`src/rtl/star_ctrl_pkg.sv`:
```
// star_ctrl shared definitions: slot count, hit box size,
// constant star world positions and the controller state set.
package star_ctrl_pkg;

  localparam int NSLOT = 4;
  localparam int BOX   = 12;

  // Slot world positions, entry i belongs to slot i.
  localparam logic [3:0][9:0] SLOT_X = {
    10'd512, 10'd416, 10'd320, 10'd224
  };
  localparam logic [3:0][9:0] SLOT_Y = {
    10'd140, 10'd180, 10'd160, 10'd180
  };

  typedef enum logic {
    SCAN = 1'b0,
    DONE = 1'b1
  } state_e;

endpackage

```
`src/rtl/star_hit_cmp.sv`:
```
// Box-overlap test between the character and one star.
// Ports: char_x_i/char_y_i, star_x_i/star_y_i in, hit_o out.
module star_hit_cmp
  import star_ctrl_pkg::*;
#(
  parameter int BOX_P = BOX
) (
  input  logic [9:0] char_x_i,
  input  logic [9:0] char_y_i,
  input  logic [9:0] star_x_i,
  input  logic [9:0] star_y_i,
  output logic       hit_o
);

  localparam logic [10:0] B = 11'(BOX_P);

  logic [10:0] cx;
  logic [10:0] cy;
  logic [10:0] sx;
  logic [10:0] sy;

  // Widened to 11 bits so box edges near 1023 never wrap.
  assign cx = {1'b0, char_x_i};
  assign cy = {1'b0, char_y_i};
  assign sx = {1'b0, star_x_i};
  assign sy = {1'b0, star_y_i};

  assign hit_o = (cx + B >= sx) && (cx <= sx + B)
              && (cy + B >= sy) && (cy <= sy + B);

endmodule

```
`src/rtl/star_ctrl.sv`:
```
// Star collection controller: scans one slot per cycle
// through a shared hit comparator, counts collected stars.
// Ports: sys_clk, RST, char_X/char_Y, bg_pos, level_start,
// freeze, rd_idx in; rd_x/rd_y/rd_en, star_en,
// collect_pulse/collect_idx, star_count, all_done out.
module star_ctrl
  import star_ctrl_pkg::*;
#(
  parameter int NSLOT = star_ctrl_pkg::NSLOT,
  parameter int BOX   = star_ctrl_pkg::BOX
) (
  input  logic             sys_clk,
  input  logic             RST,
  input  logic [9:0]       char_X,
  input  logic [9:0]       char_Y,
  input  logic [9:0]       bg_pos,
  input  logic             level_start,
  input  logic             freeze,
  input  logic [1:0]       rd_idx,
  output logic [9:0]       rd_x,
  output logic [9:0]       rd_y,
  output logic             rd_en,
  output logic [NSLOT-1:0] star_en,
  output logic             collect_pulse,
  output logic [1:0]       collect_idx,
  output logic [3:0]       star_count,
  output logic             all_done
);

  localparam logic [NSLOT-1:0] ALL_ON = {NSLOT{1'b1}};

  state_e           state_q, state_d;
  logic [1:0]       ptr_q, ptr_d;
  logic [NSLOT-1:0] en_q, en_d;
  logic             pulse_q, pulse_d;
  logic [1:0]       idx_q, idx_d;
  logic [3:0]       cnt_q, cnt_d;

  logic             hit;
  logic [NSLOT-1:0] en_clr;
  logic             scan_go;

  star_hit_cmp #(
    .BOX_P (BOX)
  ) u_cmp (
    .char_x_i (char_X),
    .char_y_i (char_Y),
    .star_x_i (SLOT_X[ptr_q]),
    .star_y_i (SLOT_Y[ptr_q]),
    .hit_o    (hit)
  );

  assign en_clr  = en_q & ~(NSLOT'(1) << ptr_q);
  assign scan_go = !level_start && !freeze
                && (state_q == SCAN);

  always_comb begin
    state_d = state_q;
    ptr_d   = ptr_q;
    en_d    = en_q;
    pulse_d = 1'b0;
    idx_d   = idx_q;
    cnt_d   = cnt_q;
    unique case (1'b1)
      level_start: begin
        // Re-arm wins over any hit seen this cycle.
        state_d = SCAN;
        ptr_d   = 2'd0;
        en_d    = ALL_ON;
      end
      scan_go: begin
        ptr_d = ptr_q + 2'd1;
        if (en_q[ptr_q] && hit) begin
          en_d    = en_clr;
          pulse_d = 1'b1;
          idx_d   = ptr_q;
          if (cnt_q != 4'hF)
            cnt_d = cnt_q + 4'd1;
          if (en_clr == '0)
            state_d = DONE;
        end
      end
      default: ;
    endcase
  end

  always_ff @(posedge sys_clk or posedge RST) begin
    if (RST) begin
      state_q <= SCAN;
      ptr_q   <= 2'd0;
      en_q    <= ALL_ON;
      pulse_q <= 1'b0;
      idx_q   <= 2'd0;
      cnt_q   <= 4'd0;
    end else begin
      state_q <= state_d;
      ptr_q   <= ptr_d;
      en_q    <= en_d;
      pulse_q <= pulse_d;
      idx_q   <= idx_d;
      cnt_q   <= cnt_d;
    end
  end

  assign star_en       = en_q;
  assign collect_pulse = pulse_q;
  assign collect_idx   = idx_q;
  assign star_count    = cnt_q;
  assign all_done      = (state_q == DONE);

  // Screen X wraps modulo 1024 by 10-bit truncation.
  assign rd_x  = SLOT_X[rd_idx] - bg_pos;
  assign rd_y  = SLOT_Y[rd_idx];
  assign rd_en = en_q[rd_idx];

endmodule

```
`config.mk`:
```
export PLATFORM = asap7
export DESIGN_NAME = star_ctrl
export DESIGN_NICKNAME = d
export VERILOG_FILES = /design/src/rtl/star_ctrl_pkg.sv /design/src/rtl/star_hit_cmp.sv /design/src/rtl/star_ctrl.sv
export SDC_FILE = /design/constraint.sdc
export NUM_CORES = 1
export LEC_CHECK = 0
export ABC_AREA = 1
export BUFFER_PORTS_ARGS = -buffer_cell BUFx3_ASAP7_75t_R
export CAP_MARGIN = 20
export CELL_PAD_IN_SITES_DETAIL_PLACEMENT = 0
export CELL_PAD_IN_SITES_GLOBAL_PLACEMENT = 2
export CORE_ASPECT_RATIO = 1.75
export CORE_MARGIN = 1
export CORE_UTILIZATION = 28
export CORNER = TC
export CTS_CLUSTER_SIZE = 16
export DETAILED_ROUTE_END_ITERATION = 8
export GPL_TIMING_DRIVEN = 1
export PLACE_DENSITY = 0.78
export SLEW_MARGIN = 20
export SYNTH_ARGS = -nofsm -noshare
export SYNTH_HDL_FRONTEND = slang
export SYNTH_SLANG_ARGS = --single-unit
```
`constraint.sdc`:
```
# times in ps, capacitances in fF
create_clock -name sys_clk -period 329 [get_ports sys_clk]
set_input_delay 49.35 -clock sys_clk [delete_from_list [all_inputs] [get_ports sys_clk]]
set_output_delay 49.35 -clock sys_clk [all_outputs]
set_load 0.5 [all_outputs]
```
# Word level (Yosys, flattened, before mapping)
# Cells that the tools add are included.
# word_totals
regBits	14
input_bits	36
output_inout_bits	33
# op_classes
add_sub_neg	7
order_cmp	6
n_eq_ne	3
shifts	1
n_mux	20
bitwise_logic	3
reduce_logical	14
# op_table
operator	n
$bmux 10 s2	4
$add 10x4->11 const B	4
$mux 10	4
$ge 11x10->1	2
$le 10x11->1	2
$sub 10x10->10	1
$pmux 4 s2	1
$logic_and 1x1->1	6
$lt 2x3->1 const B	2
$mux 1	6
$reduce_and 3->1	2
$add 4x1->4 const B	1
$and 4x4->4	1
$bmux 1 s2	2
$logic_not 4->1	1
$mux 4	1
$ne 2x1->1 const B	2
$ne 4x4->1 const B	1
$not 4->4	1
$pmux 2 s2	1
$reduce_and 2->1	2
$shl 1x2->4 const A	1
$add 2x1->2 const B	1
$logic_not 1->1	2
3 further kinds	3

# Depth between registers and ports, before layout
# Gate-level depths: netlist (run 1).
# logic_depth
ltp_word	10
mapped_depth	14
ltp_nobuf	13

# Modules after synthesis
# Synthesis (run 1) repeated with hierarchy kept, for this count alone.
# unflattened
hier_cells	402
area_unflattened_um2	44.921
# modules_own_cells
module	n_inst	cells_per_inst	area_each_um2	seq_area_each_um2
star_hit_cmp	1	253	26.725	0.000
star_ctrl	1	149	18.196	5.307

# Worst setup path after synthesis (run 1)
# No wires, ideal clock.
# synth_timing
kind	in2out
start	input rd_idx[0]
end	output rd_x[9]
t_arrival_ps	308.5
slack_ps	-28.8
stages	11
cell_sequence	BUFx2 -> INVx1 -> FAx1 -> INVx1 -> FAx1 -> INVx1 -> FAx1 -> INVx1 -> FAx1 -> XOR2x2 -> XOR2x2
# synth_via
elab_chain_cells	3
# synth_lines
element	line_no	text
from (decl)	star_ctrl.sv:19	input logic [1:0] rd_idx,
$bmux 10 s2	star_ctrl.sv:112	assign rd_x = SLOT_X[rd_idx] - bg_pos;
$mux 10 (implied by the code)	star_ctrl.sv:112	
$sub 10x10->10	star_ctrl.sv:112	
to (decl)	star_ctrl.sv:20	output logic [9:0] rd_x,
# No other way between the ends. The select of a mux whose other input is x is not followed.

# Worst setup path after layout (run 1)
# layout_timing
start	input bg_pos[1]
end	output rd_x[9]
# layout_via
elab_chain_cells	1
# layout_lines
element	line_no	text
from (decl)	star_ctrl.sv:16	input logic [9:0] bg_pos,
$sub 10x10->10	star_ctrl.sv:112	
# No other way between the ends.

==> metrics, run 1 <==
status finished with violations; failing checks setup timing; GRT overflow 0; CP startpoint bg_pos[1]; DPL Wire Length 485.2 um; FP Rows 45; share of layout cells above drive strength 1 0.4335; Die X around 9 um; Synth Flop Type DFFASRHQNx1; Final setup viols 2; main combinational cell family by area after synthesis simple AND/OR/NAND/NOR gates; Seq. cell area 5.307 um^2; Distinct cells, synth 33; CP max FO 3; static leakage 28.94 nW; period utilization 1.164; fill count around 500; final core occ 0.4207; Slew headroom 0.5749; asr flop ratio synth 1.000; worst hold start level_start; Initial Util 0.2891; Pre-antenna DRT Iters 2; first-pass GRT wire length 884 um; WL/cell 1.325 um; unrepaired setup endpoints after global routing yes; sequential area share after synthesis 0.2136; syn_area_per_cell between 0.1 and 0.15 um^2; Critical Path AT 334 ps; share of the synthesized area in the top cell type 0.2136; final count of hold timing violations 0; pin count of the biggest net entering global routing 15; launch point of the worst reg-to-reg path ptr_q[0]; Slew @ Worst Pin 136.0 ps; ant diodes 0; Area after DPL 34.57 um^2; power density cells 4703 nW/um^2; area grow syn2layout 45.54%; # port buffers a little over 60; Tmin final 383.1 ps; Slew Limit Fails 0; Post-Syn Area 24.84 um^2; clk buf depth 2; DRT antenna net count 0; simple-gate portion of the synthesized area 0.3374; Clk pin slew, worst setup/hold paths 17 ps; Cells after Synth 215; fmax between 2000 and 3000 MHz; clock sink count 14; # H-tree levels 1; CP Launch Type input pin; max_cap viols 0; Reg2Reg Depth 10; core area between 80 and 90 um^2; post-route DRC violation count 0; initial DRC count 20; CTS root buffer BUFx4; M2 WL between 150 and 200 um; clock insertion delay at the later pin of the skew report 49 ps; GP Congestion 0.5049; worst setup path class in2out; final WL 538 um; xor and xnor area share after synthesis 0.05869; Area contributors post-synth DFFASRHQNx1 (21%), OAI21x1 (12%), NOR2x1 (11%); peak supply drop 0.001133 V; Compound-Gate Fraction of Synth Area 0.2154; M3 wire length roughly 300 um; post-layout worst setup margin -54.05 ps; Tot GR Track Use 0.05124; multi-input logic area 16.18 um^2; I/O pin total 69; area of the die 131.9 um^2; M4 Wirelength 32 um; design area 36.16 um^2; die height 14.46 um; vias in the first global route between 1.5k and 2k; WP data required ~280 ps; Setup TNS -77.59 ps; Synth area leader DFFASRHQNx1; Hold Path Depth 2; Layout Skew just over 2 ps; Vias 1921; Worst R2R Setup Slack between 9 and 10 ps; TritonCTS clock tree built; via/cell ratio 4.732; Synth Register Bits 14; Synth warnings 1; CTS Buf Count 3; min-delay worst type in2reg; synthesized-area fraction occupied by adder cells 0.03286; post-layout net count approximately 360; crit end category output port
==> cell usage after synthesis (2+ instances only) <==
cell type / number
AND2x2: 4
AND3x1: 4
AO21x1: 5
AOI21x1: 5
BUFx2: 8
BUFx6f: 2
DFFASRHQNx1: 14
FAx1: 4
INVx1: 46
INVx2: 2
NAND2x1: 19
NAND2x2: 10
NAND3x1: 5
NOR2x1: 32
NOR2x2: 2
OA21x2: 4
OAI21x1: 25
OAI22x1: 2
XOR2x2: 8
==> metal layers <==
| metal | share of wire | GRT usage |
|---|---|---|
| M2 | 0.32 | 0.09173 |
| M3 | 0.55 | 0.1178 |
| M4 | 0.059 | 0.01392 |
| M5 | 0.065 | 0.02354 |
| M6 | 0 | 0 |
| M7 | 0 | 0 |
==> cells in the final DEF (no fill, tap or decap), types with 5 or more instances in the layout <==
master	Yosys	layout
NAND2x2	10	11
AO21x1	5	5
NAND2x1	19	18
TIEHIx1	1	15
NOR2x1	32	30
AOI21x1	5	5
XOR2x2	8	8
INVx1	46	43
DFFASRHQNx1	14	14
INVx2	2	5
OAI21x1	25	25
BUFx3	0	85
TIELOx1	1	5
NAND3x1	5	5
==> where the power goes <==
part / switching (W) / internal, W
Clock: 0.0000155 / 0.0000165
Sequential: 0.00000279 / 0.0000372
Combinational: 0.0000484 / 0.0000496
==> area by class of cell <==
class                   instances  area share
multi-input cells             138      0.4476
well taps                      90     0.07258
inverters                      50     0.06492
clock buffers                   3    0.008468
flip-flops and latches         14      0.1468
repair buffers                 91      0.2355
tie cells                      20     0.02419
==> what timing repair did <==
item / CTS / global route
pin swaps: 0 / 5
setup buffers: 0 / 8
setup endpoints to repair: 2 / 11
hold buffers: 0 / 0
resized for setup: 6 / 6
==> worst paths after layout <==
check                                end
max in group asynchronous     star_en[1]
max reg2reg                   star_en[3]
max                              rd_x[9]
min reg2reg                star_count[3]
min in group asynchronous  star_count[0]
min                             all_done
==> through the flow <==
stage                     total power (W)  worst slack [ps]  hold slack (ps)  cells
after global routing            0.0001780            -67.10            14.45    406
after detailed placement        0.0001339            -68.92            61.89    395
after CTS                       0.0001672            -60.16            14.80    398
after floorplan                 0.0001014            -25.20            43.96    233
after global placement          0.0001336            -67.66            61.09    395
final                           0.0001701            -54.05            15.77    406
==> worst max-delay path, cell delays in order <==
cell and delay (ps):
BUFx12f 12, NOR2x2 10, AND3x1 19, AND2x2 22, FAx1 20, INVx1 17, FAx1 22, INVx1 17
FAx1 22, INVx1 17, FAx1 25, XOR2x2 32, XOR2x2 32, BUFx3 16
==> registers in the layout, summed over array words and instances, names as in the netlist <==
name / flops
all_done: 1
ptr_q: 2
collect_pulse: 1
collect_idx: 2
star_count: 4
star_en: 4
==> logic make-up after synthesis <==
group,Yosys count
and+or+nand+nor,79
buffers and inverters,61
AOI/OAI and AO/OA,46
DFF,14
xor gates and xnor gates,9
adders and majority gates,4
other,2
Power figures use the tool's default switching activity.
==> run 2: changes to the inputs <==
--- a/config.mk
+++ b/config.mk
@@ -12,13 +12,15 @@
 export CELL_PAD_IN_SITES_GLOBAL_PLACEMENT = 2
 export CORE_ASPECT_RATIO = 1.75
 export CORE_MARGIN = 1
-export CORE_UTILIZATION = 28
+export CORE_UTILIZATION = 32
 export CORNER = TC
 export CTS_CLUSTER_SIZE = 16
 export DETAILED_ROUTE_END_ITERATION = 8
 export GPL_TIMING_DRIVEN = 1
-export PLACE_DENSITY = 0.78
+export PLACE_DENSITY_LB_ADDON = 0.1
 export SLEW_MARGIN = 20
 export SYNTH_ARGS = -nofsm -noshare
 export SYNTH_HDL_FRONTEND = slang
+export SYNTH_HIERARCHICAL = 1
+export SYNTH_MINIMUM_KEEP_SIZE = 0
 export SYNTH_SLANG_ARGS = --single-unit
==> metrics, run 2 <==
failing checks setup timing; launch point of the worst reg-to-reg path ptr_q[1]; worst setup path class reg2reg; Vias 3343 (+74%); status finished with violations; CP max-delay cell DFFASRHQNx1; design area 60.57 um^2 (+67%); post-route DRC violation count 0 (unchanged); min-delay worst type in2reg; peak supply drop 0.001487 V (+31%); max_cap viols 0 (unchanged); via/cell ratio 4.967 (+5.0%); # H-tree levels 1 (unchanged); Pre-antenna DRT Iters 2 (unchanged); fmax 2382 MHz (-8.8%); Slew @ Worst Pin 131.9 ps (-4.104 ps); CP Launch Type register; Post-synth top cells INVx1 (67), NAND2x1 (54), NOR2x1 (50); Power, Total 0.0003485 W (+100%); DRT antenna net count 0 (unchanged); Synth area leader DFFASRHQNx1; M4 Wirelength 33 um (+3.1%); Slew headroom 0.5877 (+0.01283); power density cells 5755 nW/um^2 (+22%); Seq. cell area 5.307 um^2 (unchanged); post-layout worst setup margin -90.89 ps (-36.84 ps); Initial Util 0.3276 (+0.03854); commonest non-fill, non-tap cell in the layout BUFx3; static leakage 48.99 nW (+69%); period utilization 1.276 (+0.1120); Synth Register Bits 14 (unchanged); die height 17.67 um (+22%); Layout Skew 1.698 ps (-0.3193 ps); DPL Wire Length 803.6 um (+66%); pin count of the biggest net entering global routing 15 (unchanged); Critical Path AT 453 ps (+119 ps); CTS Buf Count 3 (unchanged); initial DRC count 21 (+5.0%); syn_area_per_cell 0.1117 um^2 (-3.3%); clk buf depth 2 (unchanged); CP startpoint ptr_q[1]; Distinct cells, synth 41 (+24%); first-pass GRT wire length 1.481 mm (+68%); Tmin final 419.9 ps (+36.84 ps); GRT overflow 0 (unchanged); Setup WS pre-CTS -97.82 ps (-28.90 ps); max incr delay on CP 74 ps (+42 ps); M3 wire length 511 um (+73%); final count of hold timing violations 0 (unchanged); Synth warnings 33 (+32); sequential area share after synthesis 0.1181 (-0.09547); fill count 832 (+68%); CP max FO 5 (+2); Final setup viols 12 (+10); Hold-fix buffers, CTS 0 (unchanged); post-layout net count 598 (+67%); cell with the most instances after synthesis INVx1; clock insertion delay at the later pin of the skew report 49 ps (about the same); GP Congestion 0.5168 (+2.4%); unrepaired setup endpoints after global routing yes; multi-input logic area 34.26 um^2 (+110%); TritonCTS clock tree built; final WL 854 um (+59%); clock sink count 14 (unchanged); FP Rows 57 (+27%); Cells after Synth 402 (+87%); WP data required 362 ps (+82 ps); Tot GR Track Use 0.05558 (+0.004337); share of the synthesized area in the top cell type 0.1181 (-0.09547); commonest non-fill, non-tap cells in the layout BUFx3 (124), INVx1 (66), NAND2x1 (52); core area 137.1 um^2 (+60%); Die X 10.96 um (+20%); Post-Syn Area 44.92 um^2 (+81%); Slew Limit Fails 0 (unchanged); WL/cell 1.269 um (-4.2%); Synth Flop Type DFFASRHQNx1; ant diodes 0 (unchanged); asr flop ratio synth 1.000 (unchanged); Area after DPL 59.40 um^2 (+72%); area grow syn2layout 34.83%; area of the die 193.6 um^2 (+47%); I/O pin total 69 (unchanged); vias in the first global route 3622 (+81%); worst hold start level_start; # port buffers 62 (unchanged); M2 WL 269 um (+55%); Clk pin slew, worst setup/hold paths 18 ps (about the same); Area contributors post-synth DFFASRHQNx1 (12%), NAND2x1 (11%), NOR2x1 (9.7%); CTS root buffer BUFx4; share of layout cells above drive strength 1 0.3971 (-0.03641); crit-path cells BUFx6f > NAND2x2 > BUFx6f > XOR2x2 > XNOR2x2 > NOR2x1 > NAND2x1 > NOR2x1 > AOI21x1 > NAND2x1 > NAND2x2 > NOR2x2 > NAND3x1 > AOI21x1 > OAI21x1 > XOR2x2; crit end category register
run 2: per-stage QoR:
| step | util | setup TNS [ps] | instances | hold WS, ps |
|---|---|---|---|---|
| 4_1_cts | 0.4406 | -1007 | 672 | 11.86 |
| 3_5_place_dp | 0.4332 | -1022 | 663 | 62.50 |
| 5_1_grt | 0.4417 | -1151 | 673 | 11.19 |
| 3_3_place_gp | 0.4332 | -978.7 | 663 | 61.56 |
| 6_report | 0.4417 | -995.9 | 673 | 12.48 |
| 2_1_floorplan | - | -1535 | 446 | 43.96 |
run 2: area by class of cell:
| type | count | area share |
|---|---|---|
| clock buffers | 4 | 0.007944 |
| well taps | 114 | 0.05489 |
| inverters | 74 | 0.05705 |
| multi-input cells | 291 | 0.5657 |
| flip-flops and latches | 14 | 0.08763 |
| repair buffers | 130 | 0.1935 |
| tie cells | 46 | 0.03322 |
run 2: logic make-up after synthesis:
| kind of cell | Yosys count | synth area share |
|---|---|---|
| buffers and inverters | 95 | 0.1211 |
| adder cells (fa/ha/maj) | 8 | 0.02661 |
| AND/OR/NAND/NOR | 154 | 0.3606 |
| flip-flops | 14 | 0.1181 |
| AO/OA/AOI/OAI | 86 | 0.2149 |
| XOR/XNOR | 43 | 0.1568 |
| other | 2 | 0.001947 |
run 2: final timing paths:
path / end / slack, ps / depth (start not counted)
max in group asynchronous: star_en[0] / 241 / 2
worst min register to register: all_done / 62 / 1
worst max register to register: star_count[0] / -91 / 16
worst min-delay path: all_done / 12 / 2
min in group asynchronous: star_count[0] / 24 / 2
worst max-delay path: star_count[0] / -91 / 16
run 2: where the power goes:
part           switching, W  internal, W  total (W)
Combinational      0.000120     0.000124   0.000243
Clock             0.0000161    0.0000265  0.0000426
Sequential       0.00000913    0.0000535  0.0000626
Total              0.000145     0.000204   0.000349
run 2: critical path, delay by kind of cell (launching register included):
kind	cells	cell delay, ps
buffers and inverters	2	46
and+or+nand+nor	8	100
xor gates and xnor gates	3	115
DFF	1	74
AOI/OAI and AO/OA	3	67
run 2: repair_timing:
action	in CTS	in global routing
gates resized for setup	3	1
setup buffers	5	1
setup endpoints to repair	12	12
cloned	0	0
pin swaps	10	0
run 2: metal layers:
layer  global-route usage  part of all wire
M7                      0                 0
M6                      0                 0
M5                0.01638             0.046
M4                0.01029             0.039
M3                 0.1428              0.60
M2                0.09328              0.31
==> run 3: changes to the inputs <==
--- a/config.mk
+++ b/config.mk
@@ -5,7 +5,6 @@
 export SDC_FILE = /design/constraint.sdc
 export NUM_CORES = 1
 export LEC_CHECK = 0
-export ABC_AREA = 1
 export BUFFER_PORTS_ARGS = -buffer_cell BUFx3_ASAP7_75t_R
 export CAP_MARGIN = 20
 export CELL_PAD_IN_SITES_DETAIL_PLACEMENT = 0
==> metrics, run 3 <==
Pre-antenna DRT Iters 3 (+1); Worst R2R Setup Slack -145 ps (-54 ps); Post-Syn Area 43.96 um^2 (-2.1%); Hold Path Depth 2 (unchanged); cell with the most instances after synthesis INVx1; Distinct cells, synth 52 (+27%); Final setup viols 12 (unchanged); Combinational Power Share 0.676 (-0.022); fmax 2111 MHz (-11%); CTS root buffer BUFx4; share of layout cells above drive strength 1 0.4942 (+0.09707); clk buf depth 2 (unchanged); non-filler cells, final 632 (-6.1%); asr flop ratio synth 1.000 (unchanged); clock insertion delay at the later pin of the skew report 50 ps (about the same); peak supply drop 0.001640 V (+10%); commonest non-fill, non-tap cells in the layout BUFx3 (117), INVx1 (46), XNOR2x2 (30); Tmin final 473.8 ps (+53.93 ps); power density cells 5644 nW/um^2 (-1.9%); # H-tree levels 1 (unchanged); Synth area leader DFFASRHQNx1; share of power burned in registers 0.191 (+0.011); status finished with violations; Synth Register Bits 14 (unchanged); GP Congestion 0.5400 (+4.5%); Initial Util 0.3245 (-0.003082); M2 WL 326 um (+21%); Cells after Synth 383 (-4.7%); Area contributors post-synth DFFASRHQNx1 (12%), XNOR2x2 (11%), AO21x1 (5.0%); launch point of the worst reg-to-reg path ptr_q[0]; CTS Buf Count 3 (unchanged); Tot GR Track Use 0.06444 (+0.008858); sw frac 0.3738 (-0.04195); area of the die 190.1 um^2 (-1.8%); Critical Path AT 520 ps (+67 ps); Synth Flop Type DFFASRHQNx1; Slew headroom 0.5830 (-0.004769); min-delay worst type in2reg; Setup TNS -1614 ps (-617.6 ps); FP Rows 57 (unchanged); final WL 1.007 mm (+18%); Clk pin slew, worst setup/hold paths 18 ps (about the same); Switch Pwr 0.0001227 W (-15%); DRT antenna net count 0 (unchanged); post-layout worst setup margin -144.8 ps (-53.93 ps); DPL Wire Length 883.3 um (+9.9%); Die X 10.86 um (-0.89%); fill count 770 (-7.5%); vias in the first global route 3724 (+2.8%); Power, Total 0.0003284 W (-5.8%); pin count of the biggest net entering global routing 18 (+3); clock sink count 14 (unchanged); Hold-fix buffers, CTS 0 (unchanged); failing checks setup timing; Vias 3679 (+10%); WP data required 375 ps (+13 ps); Synth warnings 33 (unchanged); max_cap viols 0 (unchanged); CP max FO 6 (+1); post-route DRC violation count 0 (unchanged); # port buffers 62 (unchanged); via/cell ratio 5.821 (+17%); Layout Skew 2.257 ps (+0.5590 ps); first-pass GRT wire length 1.650 mm (+11%); CP Launch Type register; I/O pin total 69 (unchanged); commonest non-fill, non-tap cell in the layout BUFx3; Reg2Reg Depth 14 (-2); Post-synth top cells INVx1 (49), XNOR2x2 (30), AO21x1 (25); unrepaired setup endpoints after global routing yes; syn_area_per_cell 0.1148 um^2 (+2.7%); share of the synthesized area in the top cell type 0.1207 (+0.002586); area grow syn2layout 32.37%; initial DRC count 43 (+100%); worst hold start level_start; Slew @ Worst Pin 133.5 ps (+1.526 ps); TritonCTS clock tree built; core area 135.5 um^2 (-1.2%); die height 17.50 um (-0.96%); hold path endpoint all_done; static leakage 47.96 nW (-2.1%); sequential area share after synthesis 0.1207 (+0.002586); M4 Wirelength 47 um (+42%); crit end category register; period utilization 1.440 (+0.1639); ant diodes 0 (unchanged); reg2reg end star_en[2]; final count of hold timing violations 0 (unchanged); DP Cell Count 625 (-5.7%); post-layout net count 557 (-6.9%); cell-internal power 0.0002056 W (+0.99%); GRT overflow 0 (unchanged); clock share of power 0.133 (+0.011); Slew Limit Fails 0 (unchanged); M3 wire length 592 um (+16%); final core occ 0.4296 (-0.01212); WL/cell 1.593 um (+26%); worst setup path class reg2reg
[run 3: stage by stage]
step           setup slack [ps]  hold slack [ps]  area (um^2)
2_1_floorplan            -214.0            44.85        45.87
3_3_place_gp             -150.0            57.30        57.28
3_5_place_dp             -156.2            58.29        57.28
4_1_cts                  -149.2            14.90        57.97
5_1_grt                  -161.6            15.80        58.19
6_report                 -144.8            14.35        58.19
[run 3: layout make-up]
type	count	area, um^2	share of cell area
inverters	55	2.654	0.04560
multi-input cells	277	32.97	0.5665
well taps	114	3.324	0.05713
tie cells	41	1.793	0.03082
clock buffers	4	0.4811	0.008269
flip-flops and latches	14	5.307	0.09121
repair buffers	127	11.66	0.2005
[run 3: kinds of logic (layout without fill, tap and decap cells)]
logic type,count (synthesis),after routing,synth area share
simple gates,114,114,0.2511
buf+inv,90,186,0.1313
other cells,2,41,0.001990
fa+ha+maj,5,5,0.01824
compound gates,113,113,0.3114
flops,14,14,0.1207
xor+xnor,45,45,0.1652
[run 3: timing repair]
item                       4_1_cts  5_1_grt
setup buffers                    1        2
setup endpoints to repair       12       13
pin swaps                        7        5
gates resized for setup          2        2
[run 3: worst max-delay path, stage by stage (launching register included)]
cell and delay [ps]:
DFFASRHQNx1 70, BUFx3 28, NOR2x2 17, OA21x2 27
XNOR2x2 36, XOR2x2 33, AND5x1 35, AO32x1 26
AO211x2 23, AND4x2 32, AND4x2 36, OAI21x1 27
BUFx3 29, OR3x1 30, AO21x1 21
[run 3: how the worst max path moves through the flow]
| stage | from | end | slack (ps) | cells after the start |
|---|---|---|---|---|
| floorplan | ptr_q[0] | star_count[3] | -214 | 15 |
| global placement | ptr_q[0] | star_count[3] | -150 | 14 |
| detailed placement | ptr_q[0] | star_count[3] | -156 | 14 |
| CTS | ptr_q[0] | star_count[3] | -149 | 13 |
| global route | ptr_q[0] | star_en[2] | -162 | 14 |
| finish | ptr_q[0] | star_en[2] | -145 | 14 |
[run 3: per-layer routing]
layer / vias to the layer above / share of wire / GRT usage
M1: 1526 / - / -
M2: 1992 / 0.32 / 0.1098
M3: 122 / 0.59 / 0.1664
M4: 39 / 0.047 / 0.01347
M5: 0 / 0.039 / 0.01600
M6: 0 / 0 / 0
M7: - / 0 / 0
[run 3: power by group through the flow]
| stage | Clock, W | Combinational [W] | Sequential (W) |
|---|---|---|---|
| 5_1_grt | 0.0000455 | 0.000233 | 0.0000634 |
| 3_5_place_dp | 0 | 0.000221 | 0.0000641 |
| 3_3_place_gp | 0 | 0.000220 | 0.0000640 |
| 4_1_cts | 0.0000438 | 0.000222 | 0.0000629 |
| 2_1_floorplan | 0 | 0.000159 | 0.0000634 |
| 6_report | 0.0000437 | 0.000222 | 0.0000628 |
